`config.mk`:
```
export PLATFORM = ihp-sg13g2
export DESIGN_NAME = clk_en_ctrl_flat
export DESIGN_NICKNAME = d
export VERILOG_FILES = /design/src/rtl/clk_rst_pkg.sv /design/src/rtl/clk_en_ctrl_if.sv /design/src/rtl/clk_en_ctrl.sv /design/src/flat_wrapper.sv
export SDC_FILE = /design/constraint.sdc
export NUM_CORES = 1
export LEC_CHECK = 0
export ABC_AREA = 1
export ABC_CLOCK_PERIOD_IN_PS = 1800
export BUFFER_PORTS_ARGS = -buffer_cell sg13g2_buf_2
export CAP_MARGIN = 20
export CORE_AREA = 17 17 80 83
export DETAILED_ROUTE_END_ITERATION = 16
export DIE_AREA = 0 0 97 100
export HOLD_SLACK_MARGIN = 0.08
export SLEW_MARGIN = 20
export SYNTH_ARGS = -nofsm -noshare
export SYNTH_HDL_FRONTEND = slang
export SYNTH_SLANG_ARGS = --single-unit
```
`constraint.sdc`:
```
create_clock -name clk_in -period 1.8 [get_ports clk_in]
set_input_delay 0 -clock clk_in [delete_from_list [all_inputs] [get_ports clk_in]]
set_output_delay 0 -clock clk_in [all_outputs]
set_load 0.01 [all_outputs]
```
`src/rtl/clk_rst_pkg.sv`:
```
// Shared definitions for the clock/reset manager slice: controller state
// encoding, the divider phase that marks a safe gate-change point, and the
// width of the optional enabled-period counter.
package clk_rst_pkg;

  typedef enum logic [2:0] {
    RST_WAIT = 3'd0,
    OFF      = 3'd1,
    ARM_ON   = 3'd2,
    ON       = 3'd3,
    ARM_OFF  = 3'd4
  } ctrl_state_t;

  // Phase word {div8, div4, div2} sampled just before div8 falls low.
  localparam logic [2:0] PHASE_BOUNDARY = 3'b100;

  localparam int CYC_CNT_W = 32;

  // True when the sampled phase word is the last cycle of a div8 high phase.
  function automatic logic is_boundary(input logic [2:0] ph);
    return ph == PHASE_BOUNDARY;
  endfunction

endpackage

```
`src/rtl/clk_en_ctrl_if.sv`:
```
// Processor-side run/halt handshake of the clock-enable controller.
// The processor (master) requests run and pulses halt; the controller
// (slave) reports whether the clock is running and whether it is halted.
interface clk_en_ctrl_if;

  logic run_req;
  logic halt_req;
  logic run_ack;
  logic halted;

  modport master (
    output run_req,
    output halt_req,
    input  run_ack,
    input  halted
  );

  modport slave (
    input  run_req,
    input  halt_req,
    output run_ack,
    output halted
  );

endinterface

```
`src/rtl/clk_en_ctrl.sv`:
```
// Processor clock-enable controller. Drives the gate enable of the clock/reset
// manager, changing it only on the divider phase boundary so the gated div8
// clock never glitches. Sequences against the synchronized reset, honours
// halt pulses and enforces a minimum off time between stop and restart.
// Optional feature: define CLK_EN_CTRL_CYCCNT_EN to add the cyc_cnt port, a
// free-running count of completed (enabled) div8 periods.
module clk_en_ctrl
  import clk_rst_pkg::*;
#(
  parameter int unsigned MIN_OFF = 2
) (
  input  logic          clk_in,
  input  logic          rst_async,
  input  logic          rst_sync_n,
  input  logic          clk_div2,
  input  logic          clk_div4,
  input  logic          clk_div8,
  clk_en_ctrl_if.slave  proc,
  output logic          en_clk_div8
`ifdef CLK_EN_CTRL_CYCCNT_EN
  ,
  output logic [CYC_CNT_W-1:0] cyc_cnt
`endif
);

  localparam logic [3:0] MIN_OFF_L = 4'(MIN_OFF);

  ctrl_state_t state_reg;
  logic        en_reg;
  logic        run_ack_reg;
  logic        halted_reg;
  logic [3:0]  cool_reg;
  logic        boundary;

  // The divider counts down; the boundary is the cycle before div8 falls.
  assign boundary = is_boundary({clk_div8, clk_div4, clk_div2});

  // Control FSM; enable, ack, halt flag and cool-down counter are all registered here.
  always_ff @(posedge clk_in or posedge rst_async) begin
    if (rst_async) begin
      state_reg   <= RST_WAIT;
      en_reg      <= 1'b0;
      run_ack_reg <= 1'b0;
      halted_reg  <= 1'b0;
      cool_reg    <= 4'd0;
    end else if (!rst_sync_n) begin
      // Processor is held in reset, so dropping the enable off-boundary is safe.
      // The halt flag survives so a halted processor does not restart by itself.
      state_reg   <= RST_WAIT;
      en_reg      <= 1'b0;
      run_ack_reg <= 1'b0;
      cool_reg    <= 4'd0;
    end else begin
      case (state_reg)
        RST_WAIT: begin
          en_reg      <= 1'b0;
          run_ack_reg <= 1'b0;
          state_reg   <= OFF;
        end
        OFF: begin
          if (!proc.run_req) begin
            halted_reg <= 1'b0;
          end
          if (boundary && (cool_reg != 4'd0)) begin
            cool_reg <= cool_reg - 4'd1;
          end
          if (proc.run_req && !halted_reg && (cool_reg == 4'd0)) begin
            state_reg <= ARM_ON;
          end
        end
        ARM_ON: begin
          // A withdrawn request wins over a coincident boundary: never enable.
          if (!proc.run_req) begin
            state_reg <= OFF;
          end else if (boundary) begin
            en_reg      <= 1'b1;
            run_ack_reg <= 1'b1;
            state_reg   <= ON;
          end
        end
        ON: begin
          if (proc.halt_req || !proc.run_req) begin
            run_ack_reg <= 1'b0;
            state_reg   <= ARM_OFF;
            if (proc.halt_req) begin
              halted_reg <= 1'b1;
            end
          end
        end
        ARM_OFF: begin
          if (proc.halt_req) begin
            halted_reg <= 1'b1;
          end
          if (boundary) begin
            en_reg    <= 1'b0;
            cool_reg  <= MIN_OFF_L;
            state_reg <= OFF;
          end
        end
        default: begin
          en_reg      <= 1'b0;
          run_ack_reg <= 1'b0;
          state_reg   <= RST_WAIT;
        end
      endcase
    end
  end

  assign en_clk_div8  = en_reg;
  assign proc.run_ack = run_ack_reg;
  assign proc.halted  = halted_reg;

`ifdef CLK_EN_CTRL_CYCCNT_EN
  logic [CYC_CNT_W-1:0] cyc_cnt_reg;

  // Count each div8 period that completed with the gate open; wraps naturally.
  always_ff @(posedge clk_in or posedge rst_async) begin
    if (rst_async) begin
      cyc_cnt_reg <= '0;
    end else if (boundary && en_reg) begin
      cyc_cnt_reg <= cyc_cnt_reg + 1'b1;
    end
  end

  assign cyc_cnt = cyc_cnt_reg;
`endif

endmodule

```
`src/flat_wrapper.sv`:
```
// flat-port wrapper written by rule: the top's interface ports become plain ports
module clk_en_ctrl_flat import clk_rst_pkg::*;
#(
  parameter int unsigned MIN_OFF = 2
)
  (clk_in, rst_async, rst_sync_n, clk_div2, clk_div4, clk_div8, en_clk_div8, proc_run_req, proc_halt_req, proc_run_ack, proc_halted);
  clk_en_ctrl_if proc_i ();
  input  logic clk_in;
  input  logic rst_async;
  input  logic rst_sync_n;
  input  logic clk_div2;
  input  logic clk_div4;
  input  logic clk_div8;
  output logic en_clk_div8;
  input wire logic [$bits(proc_i.run_req)-1:0] proc_run_req;
  input wire logic [$bits(proc_i.halt_req)-1:0] proc_halt_req;
  output wire logic [$bits(proc_i.run_ack)-1:0] proc_run_ack;
  output wire logic [$bits(proc_i.halted)-1:0] proc_halted;
  assign proc_i.run_req = proc_run_req;
  assign proc_i.halt_req = proc_halt_req;
  assign proc_run_ack = proc_i.run_ack;
  assign proc_halted = proc_i.halted;
  clk_en_ctrl #(.MIN_OFF(MIN_OFF)) u_core (.clk_in(clk_in), .rst_async(rst_async), .rst_sync_n(rst_sync_n), .clk_div2(clk_div2), .clk_div4(clk_div4), .clk_div8(clk_div8), .proc(proc_i), .en_clk_div8(en_clk_div8));
endmodule
```
==> results of run 1 <==
[per-layer routing]
metal,track usage,share of wire,wire (microns),up-vias
Metal2,0.0916,0.57,1200,273
Metal4,0,0.011,24,0
Metal5,0,0,0,-
Metal1,-,-,-,352
Metal3,0.0573,0.42,886,9
[power groups by stage]
stage / sequential [mW] / clock, mW / combinational (mW)
final: 0.456 / 0.0760 / 0.264
after detailed placement: 0.463 / 0 / 0.255
after global placement: 0.460 / 0 / 0.250
after CTS: 0.456 / 0.0789 / 0.265
after global routing: 0.466 / 0.0916 / 0.306
after floorplan: 0.450 / 0 / 0.199
[area by class of cell]
class	count	area [sq um]	share of cell area
multi-input cells	72	619	0.453
flip-flops and latches	10	490	0.359
repair buffers	14	147	0.108
inverters	14	83.5	0.0611
clock buffers	3	27.2	0.0199
[cells by family (layout without fill, tap and decap cells)]
logic type      count (synthesis)  count (layout)  synth area share
flops                          10              10             0.411
buf+inv                        14              31            0.0700
simple gates                   54              54             0.368
xor+xnor                        1               1            0.0122
compound gates                 17              17             0.139
[cell usage in the layout, fill, tap and decap left out, drive strengths merged]
cell type | netlist | routed
nand2 | 23 | 23
buf | 0 | 14
inv | 14 | 14
nor2 | 14 | 14
o21ai | 10 | 10
dfrbpq | 10 | 10
nand3 | 9 | 9
a21oi | 4 | 4
a21o | 3 | 3
nor2b | 3 | 3
dlygate4sd3 | 0 | 3
nand2b | 2 | 2
nor3 | 1 | 1
and2 | 1 | 1
xnor2 | 1 | 1
nand4 | 1 | 1
[worst paths after layout]
path,start,endpoint,slack [ns]
setup reg to reg,u_core.state_reg[0],u_core.cool_reg[1],0.76
setup / recovery,rst_sync_n,u_core.cool_reg[1],0.72
hold reg to reg,u_core.proc.run_ack,u_core.proc.run_ack,0.30
hold / removal,proc_run_req,u_core.proc.halted,0.11
min in group asynchronous,rst_async,u_core.cool_reg[1],0.13
max in group asynchronous,rst_async,u_core.proc.halted,1.42
[cells in the mapped netlist (2+ instances only)]
cell type	instances	area (sq um)
a21o_1	3	38.1
nand3_1	9	81.6
nor2_1	11	79.8
a21oi_1	4	36.3
dfrbpq_1	10	490
nor2b_1	3	27.2
inv_1	12	65.3
nand2b_1	2	18.1
nor2_2	3	32.7
o21ai_1	10	90.7
nand2_1	22	160
[worst min-delay path, cell delays in order]
cell     delay, ns
buf_2         0.08
o21ai_1       0.10
a21oi_1       0.05
==> results.py, run 1 <==
metrics = {
    "sta": {
        "finalClockSkew_ns": 0.00252,
        "maxSlewViolCount": 0,
        "finalSetupViolCount": 0,
        "drv_fanout": 0,
        "hold_ws_ns": 0.110,
        "finalHoldViolCount": 0,
        "tightest_slew_ns": 0.207,
        "finalCriticalPeriod_ns": 1.08,
        "fmax_mhz": 930,
        "rsz0062_at_grt": "false",
        "tns_ns": 0,
        "maxSlewHeadroom": 0.918,
        "layout_setup_ws_ns": 0.725,
        "period_share": 0.597,
    },
    "clocking": {
        "cts.clk_slew.worst_paths_ns": 0.05,
        "cts.sinks": 10,
        "cts_made_buffers": 3,
        "cts_tree": "built",
        "postCtsSetupBuffers": 0,
        "hold_buffers": 3,
        "worstSkewPairLatency_ns": 0.16,
        "clockRootBuffer": "buf_2",
        "htreeDepth": 1,
        "cts_resized": 0,
        "clk_path_buf_depth": 2,
    },
    "floorplanning": {
        "die_x_microns": 97,
        "fp-row-count": 16,
        "io_pins": 11,
        "num_tap_cells": 0,
        "core_area_sq_um": 3770,
        "start_util": 0.316,
        "fp.dieArea_sq_um": 9700,
        "die_y_microns": 100,
    },
    "placement": {
        "post_dp_cell_area_sq_um": 1290,
        "pre_cts_ws_ns": 0.785,
        "port_buffers": 10,
        "gp_congestion": 0.451,
        "placed_cells": 107,
        "dp_hpwl_microns": 1770,
    },
    "worst_setup_path": {
        "end_kind": "register",
        "worstPathRequired_ns": 1.83,
        "critPathLaunchType": "input port",
        "cp_slowest_stage_delay_ns": 0.34,
        "cp.depth": 8,
        "cp_max_fo": 8,
        "cp_slowest_cell": "dlygate4sd3_1",
        "crit_type": "in2reg",
        "cp_top_family": "simple AND/OR/NAND/NOR gates",
        "cp_cell_sequence": "dlygate4sd3_1 -> buf_2 -> nand3_1 -> nor2_2 -> nand2_1 -> nand2_2 -> nand2_1 -> o21ai_1",
        "critPathBufInv": 2,
        "path_common_cell": "nand2_1",
        "worstPathArrival_ns": 1.10,
        "r2r_cells": 6,
    },
    "routing": {
        "drc": 0,
        "vias": 634,
        "drt_iter0_markers": 48,
        "drt_first_pass_iters": 4,
        "final_antenna_net_count": 0,
        "routed_wirelength_microns": 2110,
        "post_drt_wl_per_cell_microns": 18.7,
        "vias_per_cell": 5.61,
    },
    "pwr": {
        "p_total_mw": 0.795,
        "p_seq_frac": 0.573,
        "vdd_drop_max_uv": 4600,
        "power_frac_comb": 0.332,
        "p_sw_frac": 0.306,
        "power_leakage_nw": 153,
        "switchingPower_mw": 0.243,
        "p_int_mw": 0.552,
        "p_per_area_nw_per_um2": 582,
        "pwr-share-clk": 0.096,
    },
    "logic_synthesis": {
        "syn_inst": 96,
        "synth.ff_latch_count": 10,
        "yosys_warnings": 1,
        "ys_seq_area_frac": 0.411,
        "syn-cell-area_sq_um": 1190,
        "ys_types": 18,
        "syn_area_per_cell_sq_um": 12.4,
        "synth_ff_type": "dfrbpq_1",
        "syn-num-nets": 104,
    },
    "grt": {
        "grt.overflow.total": 0,
        "track_usage": 0.0360,
        "antenna_found_initial": 0,
        "grt_first_pass_wirelength_microns": 3720,
        "grt_max_degree": 9,
        "grt_pass1_vias": 688,
    },
    "min_path": {
        "min_delay_path_depth": 3,
        "worstHoldPathType": "in2reg",
    },
    "status": {
        "status": "finished clean",
    },
    "finish": {
        "final_nets": 123,
        "final_cells": 113,
        "final_util": 0.362,
        "drive_above_1_share": 0.168,
        "num_antenna_cells": 0,
        "fillers": 259,
        "areaGrowthSynthToFinish_pct": 14.6,
        "largest_register_ffs": 4,
        "final_cell_area_sq_um": 1370,
    },
    "job": {
        "maxCapViolations": 0,
    },
}
(Power assumes the default switching activity.)
==> inputs of run 2 (changes only) <==
ABC_CLOCK_PERIOD_IN_PS = 1000   (was 1800)
clock period = 1 ns   (was 1.8 ns; I/O delays follow)
==> results.py, run 2 (same netlist as run 1, synthesis figures left out) <==
metrics = {
    "placement": {
        "gp_congestion": 0.453,
        "dp_hpwl_microns": 1850,
        "pre_cts_ws_ns": 0.0204,
        "post_dp_cell_area_sq_um": 1300,
        "port_buffers": 10,
    },
    "grt": {
        "grt.overflow.total": 0,
        "grt_max_degree": 9,
        "grt_pass1_vias": 694,
        "grt_first_pass_wirelength_microns": 3870,
        "track_usage": 0.0373,
        "antenna_found_initial": 0,
    },
    "worst_setup_path": {
        "cp_top_family": "simple AND/OR/NAND/NOR gates",
        "cp_cell_sequence": "inv_2 -> nand2_2 -> nor2_2 -> nand3_1 -> nor2b_2 -> nand3_1 -> nand2_1",
        "critPathLaunchType": "register",
        "cp_max_fo": 5,
        "cp_slowest_cell": "dfrbpq_2",
        "path_common_cell": "nand3_1",
        "critPathBufInv": 1,
        "end_kind": "register",
        "crit_type": "reg2reg",
        "cp_slowest_stage_delay_ns": 0.21,
        "worstPathRequired_ns": 1.04,
        "worstPathArrival_ns": 0.99,
    },
    "pwr": {
        "p_per_area_nw_per_um2": 1060,
        "switchingPower_mw": 0.503,
        "pwr-share-clk": 0.088,
        "p_total_mw": 1.58,
        "p_sw_frac": 0.319,
        "p_seq_frac": 0.526,
        "vdd_drop_max_uv": 6710,
        "power_frac_comb": 0.387,
        "power_leakage_nw": 146,
        "p_int_mw": 1.08,
    },
    "job": {
        "maxCapViolations": 0,
    },
    "routing": {
        "routed_wirelength_microns": 2500,
        "post_drt_wl_per_cell_microns": 19.8,
        "vias": 702,
        "vias_per_cell": 5.57,
        "final_antenna_net_count": 0,
        "drt_first_pass_iters": 4,
        "drt_iter0_markers": 59,
        "drc": 0,
    },
    "clocking": {
        "htreeDepth": 1,
        "cts_made_buffers": 3,
        "cts.sinks": 10,
        "clockRootBuffer": "buf_2",
        "worstSkewPairLatency_ns": 0.16,
        "cts_tree": "built",
        "clk_path_buf_depth": 2,
        "cts.clk_slew.worst_paths_ns": 0.06,
    },
    "floorplanning": {
        "core_area_sq_um": 3770,
        "fp.dieArea_sq_um": 9700,
        "fp-row-count": 16,
        "die_y_microns": 100,
        "die_x_microns": 97,
        "start_util": 0.316,
        "num_tap_cells": 0,
        "io_pins": 11,
    },
    "sta": {
        "fmax_mhz": 1050,
        "finalClockSkew_ns": 0.00129,
        "finalHoldViolCount": 0,
        "tightest_slew_ns": 0.203,
        "drv_fanout": 0,
        "maxSlewViolCount": 0,
        "layout_setup_ws_ns": 0.0505,
        "period_share": 0.950,
        "finalSetupViolCount": 0,
        "finalCriticalPeriod_ns": 0.950,
        "rsz0062_at_grt": "true",
        "maxSlewHeadroom": 0.919,
    },
    "finish": {
        "layout_common_cells": "19 x nand2_1, 14 x buf_1, 13 x buf_2",
        "areaGrowthSynthToFinish_pct": 25.4,
        "num_antenna_cells": 0,
        "final_common_cell": "nand2_1",
        "final_nets": 136,
        "largest_register_ffs": 4,
        "final_cell_area_sq_um": 1500,
        "drive_above_1_share": 0.246,
    },
    "status": {
        "status": "finished clean",
    },
    "min_path": {
        "worstHoldPathType": "in2reg",
    },
}
run 2: cell types whose count changed in the layout (fill, tap and decap cells not counted):
cell	change
nor2_1	-3
buf_1	+13
nand2_1	-3
dfrbpq_1	-5
nor2b_2	+1
nand2_2	+3
nor2_2	+3
nor2b_1	-1
dfrbpq_2	+5
run 2: what timing repair did:
item,4_1_cts,5_1_grt
endpoints found under the hold margin,2,0
setup endpoints to repair,0,9
resized for setup,0,12
setup buffers,0,12
hold buffers,3,0
run 2: cell type report:
class	instances	area [sq um]
Timing Repair Buffer	27	241
Clock buffer	3	27.2
Inverter	14	83.5
Fill cell	262	2280
Multi-Input combinational cell	72	644
Sequential cell	10	499
run 2: final timing paths:
path,start,to,slack (ns),depth (start not counted)
hold reg to reg,u_core.en_clk_div8,u_core.en_clk_div8,0.30,2
min in group asynchronous,rst_async,u_core.cool_reg[1],0.20,2
setup reg to reg,u_core.state_reg[0],u_core.state_reg[1],0.05,7
hold / removal,proc_run_req,u_core.proc.halted,0.10,3
setup / recovery,u_core.state_reg[0],u_core.state_reg[1],0.05,7
max in group asynchronous,rst_async,u_core.en_clk_div8,0.61,3
run 2: worst register-to-register path: cells and delay by family (launching register included):
kind	cells	stage delay (ns)
AND/OR/NAND/NOR	6	0.59
buffers and inverters	1	0.04
flip-flops	1	0.21
run 2: through the flow:
stage / std cells / hold WS (ns) / utilization / setup TNS [ns]
after floorplan: 96 / 0.111 / - / 0
after global placement: 109 / 0.202 / 0.346 / 0
after detailed placement: 109 / 0.210 / 0.346 / 0
after CTS: 115 / 0.100 / 0.366 / 0
after global routing: 126 / 0.108 / 0.396 / -0.0503
final: 126 / 0.104 / 0.396 / 0
run 2: power groups by stage:
stage	Clock, mW	Sequential [mW]	Combinational (mW)
finish	0.138	0.830	0.610
global route	0.158	0.840	0.692
CTS	0.142	0.819	0.493
global placement	0	0.820	0.470
floorplan	0	0.811	0.358
detailed placement	0	0.827	0.480
run 2: metal layers:
layer / GRT usage / routed length, microns / share of wire
Metal2: 0.0959 / 1420 / 0.57
Metal3: 0.0589 / 1020 / 0.41
Metal4: 0 / 55 / 0.022
Metal5: 0 / 0 / 0
==> inputs of run 3 (changes only) <==
PLACE_DENSITY = 0.52   (was not set)
==> results.py, run 3 (same netlist as run 1, synthesis figures left out) <==
metrics = {
    "finish": {
        "multiInputGateArea_sq_um": 644,
        "layout_common_cells": "20 x nand2_1, 12 x inv_1, 12 x buf_2",
        "areaGrowthSynthToFinish_pct": 23.7,
        "final_common_cell": "nand2_1",
        "largest_register_ffs": 4,
        "fillers": 249,
        "seq_area_sq_um": 495,
        "drive_above_1_share": 0.238,
        "final_nets": 132,
        "num_antenna_cells": 0,
    },
    "worst_setup_path": {
        "crit_type": "reg2reg",
        "r2r_end": "u_core.cool_reg[2]",
        "worstPathArrival_ns": 0.94,
        "critPathLaunchType": "register",
        "r2r_slack_ns": 0.09,
        "end_kind": "register",
        "reg2reg_from": "u_core.state_reg[0]",
        "r2r_cells": 7,
        "cp_max_fo": 8,
        "startpoint": "u_core.state_reg[0]",
        "worstPathRequired_ns": 1.03,
    },
    "grt": {
        "grt_pass1_vias": 675,
        "antenna_found_initial": 0,
        "grt.overflow.total": 0,
        "grt_first_pass_wirelength_microns": 3680,
        "track_usage": 0.0354,
        "grt_max_degree": 9,
    },
    "pwr": {
        "vdd_drop_max_uv": 3450,
        "switchingPower_mw": 0.468,
        "p_per_area_nw_per_um2": 1030,
        "p_seq_frac": 0.539,
        "p_sw_frac": 0.309,
        "power_frac_comb": 0.367,
        "power_leakage_nw": 150,
        "p_int_mw": 1.05,
        "pwr-share-clk": 0.094,
        "p_total_mw": 1.52,
    },
    "clocking": {
        "cts.clk_slew.worst_paths_ns": 0.06,
        "cts_tree": "built",
        "htreeDepth": 1,
        "clockRootBuffer": "buf_2",
        "clk_path_buf_depth": 2,
        "cts.sinks": 10,
        "worstSkewPairLatency_ns": 0.16,
        "cts_made_buffers": 3,
    },
    "sta": {
        "finalSetupViolCount": 0,
        "finalClockSkew_ns": 0.00205,
        "maxSlewViolCount": 0,
        "drv_fanout": 0,
        "tightest_slew_ns": 0.207,
        "finalCriticalPeriod_ns": 0.912,
        "finalHoldViolCount": 0,
        "rsz0062_at_grt": "true",
        "layout_setup_ws_ns": 0.0884,
        "period_share": 0.912,
        "fmax_mhz": 1100,
        "maxSlewHeadroom": 0.917,
    },
    "routing": {
        "vias_per_cell": 5.48,
        "post_drt_wl_per_cell_microns": 18.1,
        "drt_first_pass_iters": 4,
        "vias": 668,
        "final_antenna_net_count": 0,
        "wl_metal2_microns": 1130,
        "wl_metal3_microns": 1030,
        "drc": 0,
        "routed_wirelength_microns": 2210,
        "dr_wl_metal4_microns": 50,
        "drt_iter0_markers": 56,
    },
    "floorplanning": {
        "io_pins": 11,
        "die_x_microns": 97,
        "num_tap_cells": 0,
        "fp.dieArea_sq_um": 9700,
        "start_util": 0.316,
        "core_area_sq_um": 3770,
        "die_y_microns": 100,
        "fp-row-count": 16,
    },
    "min_path": {
        "min_from": "proc_run_req",
        "min_to": "u_core.proc.halted",
        "worstHoldPathType": "in2reg",
        "min_delay_path_depth": 3,
    },
    "placement": {
        "gp_congestion": 0.496,
        "pre_cts_ws_ns": 0.0445,
        "port_buffers": 10,
        "dp_hpwl_microns": 1790,
    },
    "status": {
        "status": "finished clean",
    },
    "job": {
        "maxCapViolations": 0,
    },
}
==> run 3: cell types whose count changed in the layout (fill, tap and decap cells not counted), sizes merged <==
cell	previous run	this run
dlygate4sd3	3	2
dlygate4sd2	0	1
buf	27	23
==> run 3: power by group through the flow <==
| stage | sequential, mW | combinational (mW) | clock (mW) |
|---|---|---|---|
| 2_1_floorplan | 0.811 | 0.358 | 0 |
| 3_3_place_gp | 0.817 | 0.517 | 0 |
| 3_5_place_dp | 0.812 | 0.514 | 0 |
| 4_1_cts | 0.805 | 0.524 | 0.146 |
| 5_1_grt | 0.828 | 0.639 | 0.159 |
| 6_report | 0.817 | 0.556 | 0.143 |
==> run 3: what timing repair did <==
action	in CTS	in global routing
hold buffers	3	0
endpoints found under the setup margin	0	9
hold endpoints to repair	2	0
resized for setup	0	13
setup buffers	0	2
==> run 3: through the flow <==
stage | setup TNS, ns | hold slack, ns | utilization | cells | cell area (sq um)
floorplan | 0 | 0.111 | - | 96 | 1190
global placement | 0 | 0.217 | 0.355 | 114 | 1340
detailed placement | 0 | 0.205 | 0.355 | 114 | 1340
CTS | 0 | 0.0922 | 0.375 | 120 | 1420
global route | -0.00527 | 0.0992 | 0.391 | 122 | 1480
finish | 0 | 0.0923 | 0.391 | 122 | 1480
==> run 3: cell type report <==
cell class                      instances  share of cell area
Sequential cell                        10               0.336
Clock buffer                            3              0.0185
Inverter                               14              0.0566
Multi-Input combinational cell         72               0.437
Timing Repair Buffer                   23               0.153
==> run 3: worst max path at each step <==
stage,end,slack [ns]
after floorplan,u_core.cool_reg[0],0.15
after global placement,u_core.cool_reg[0],0.08
after detailed placement,u_core.cool_reg[0],0.04
after CTS,u_core.state_reg[2],0.03
after global routing,u_core.cool_reg[2],-0.005
final,u_core.cool_reg[2],0.09
==> run 3: metal layers <==
metal / global-route usage / share of wire
Metal4: 0 / 0.023
Metal3: 0.0547 / 0.47
Metal2: 0.0927 / 0.51
Metal5: 0 / 0
==> run 3: worst max-delay path, stage by stage (launching register included) <==
cell and delay [ns]:
dfrbpq_2 0.22, nor2_2 0.08, nand3_1 0.12, nor2_2 0.12, nor2_1 0.07, nand2_2 0.08
nand2_1 0.06, o21ai_1 0.04
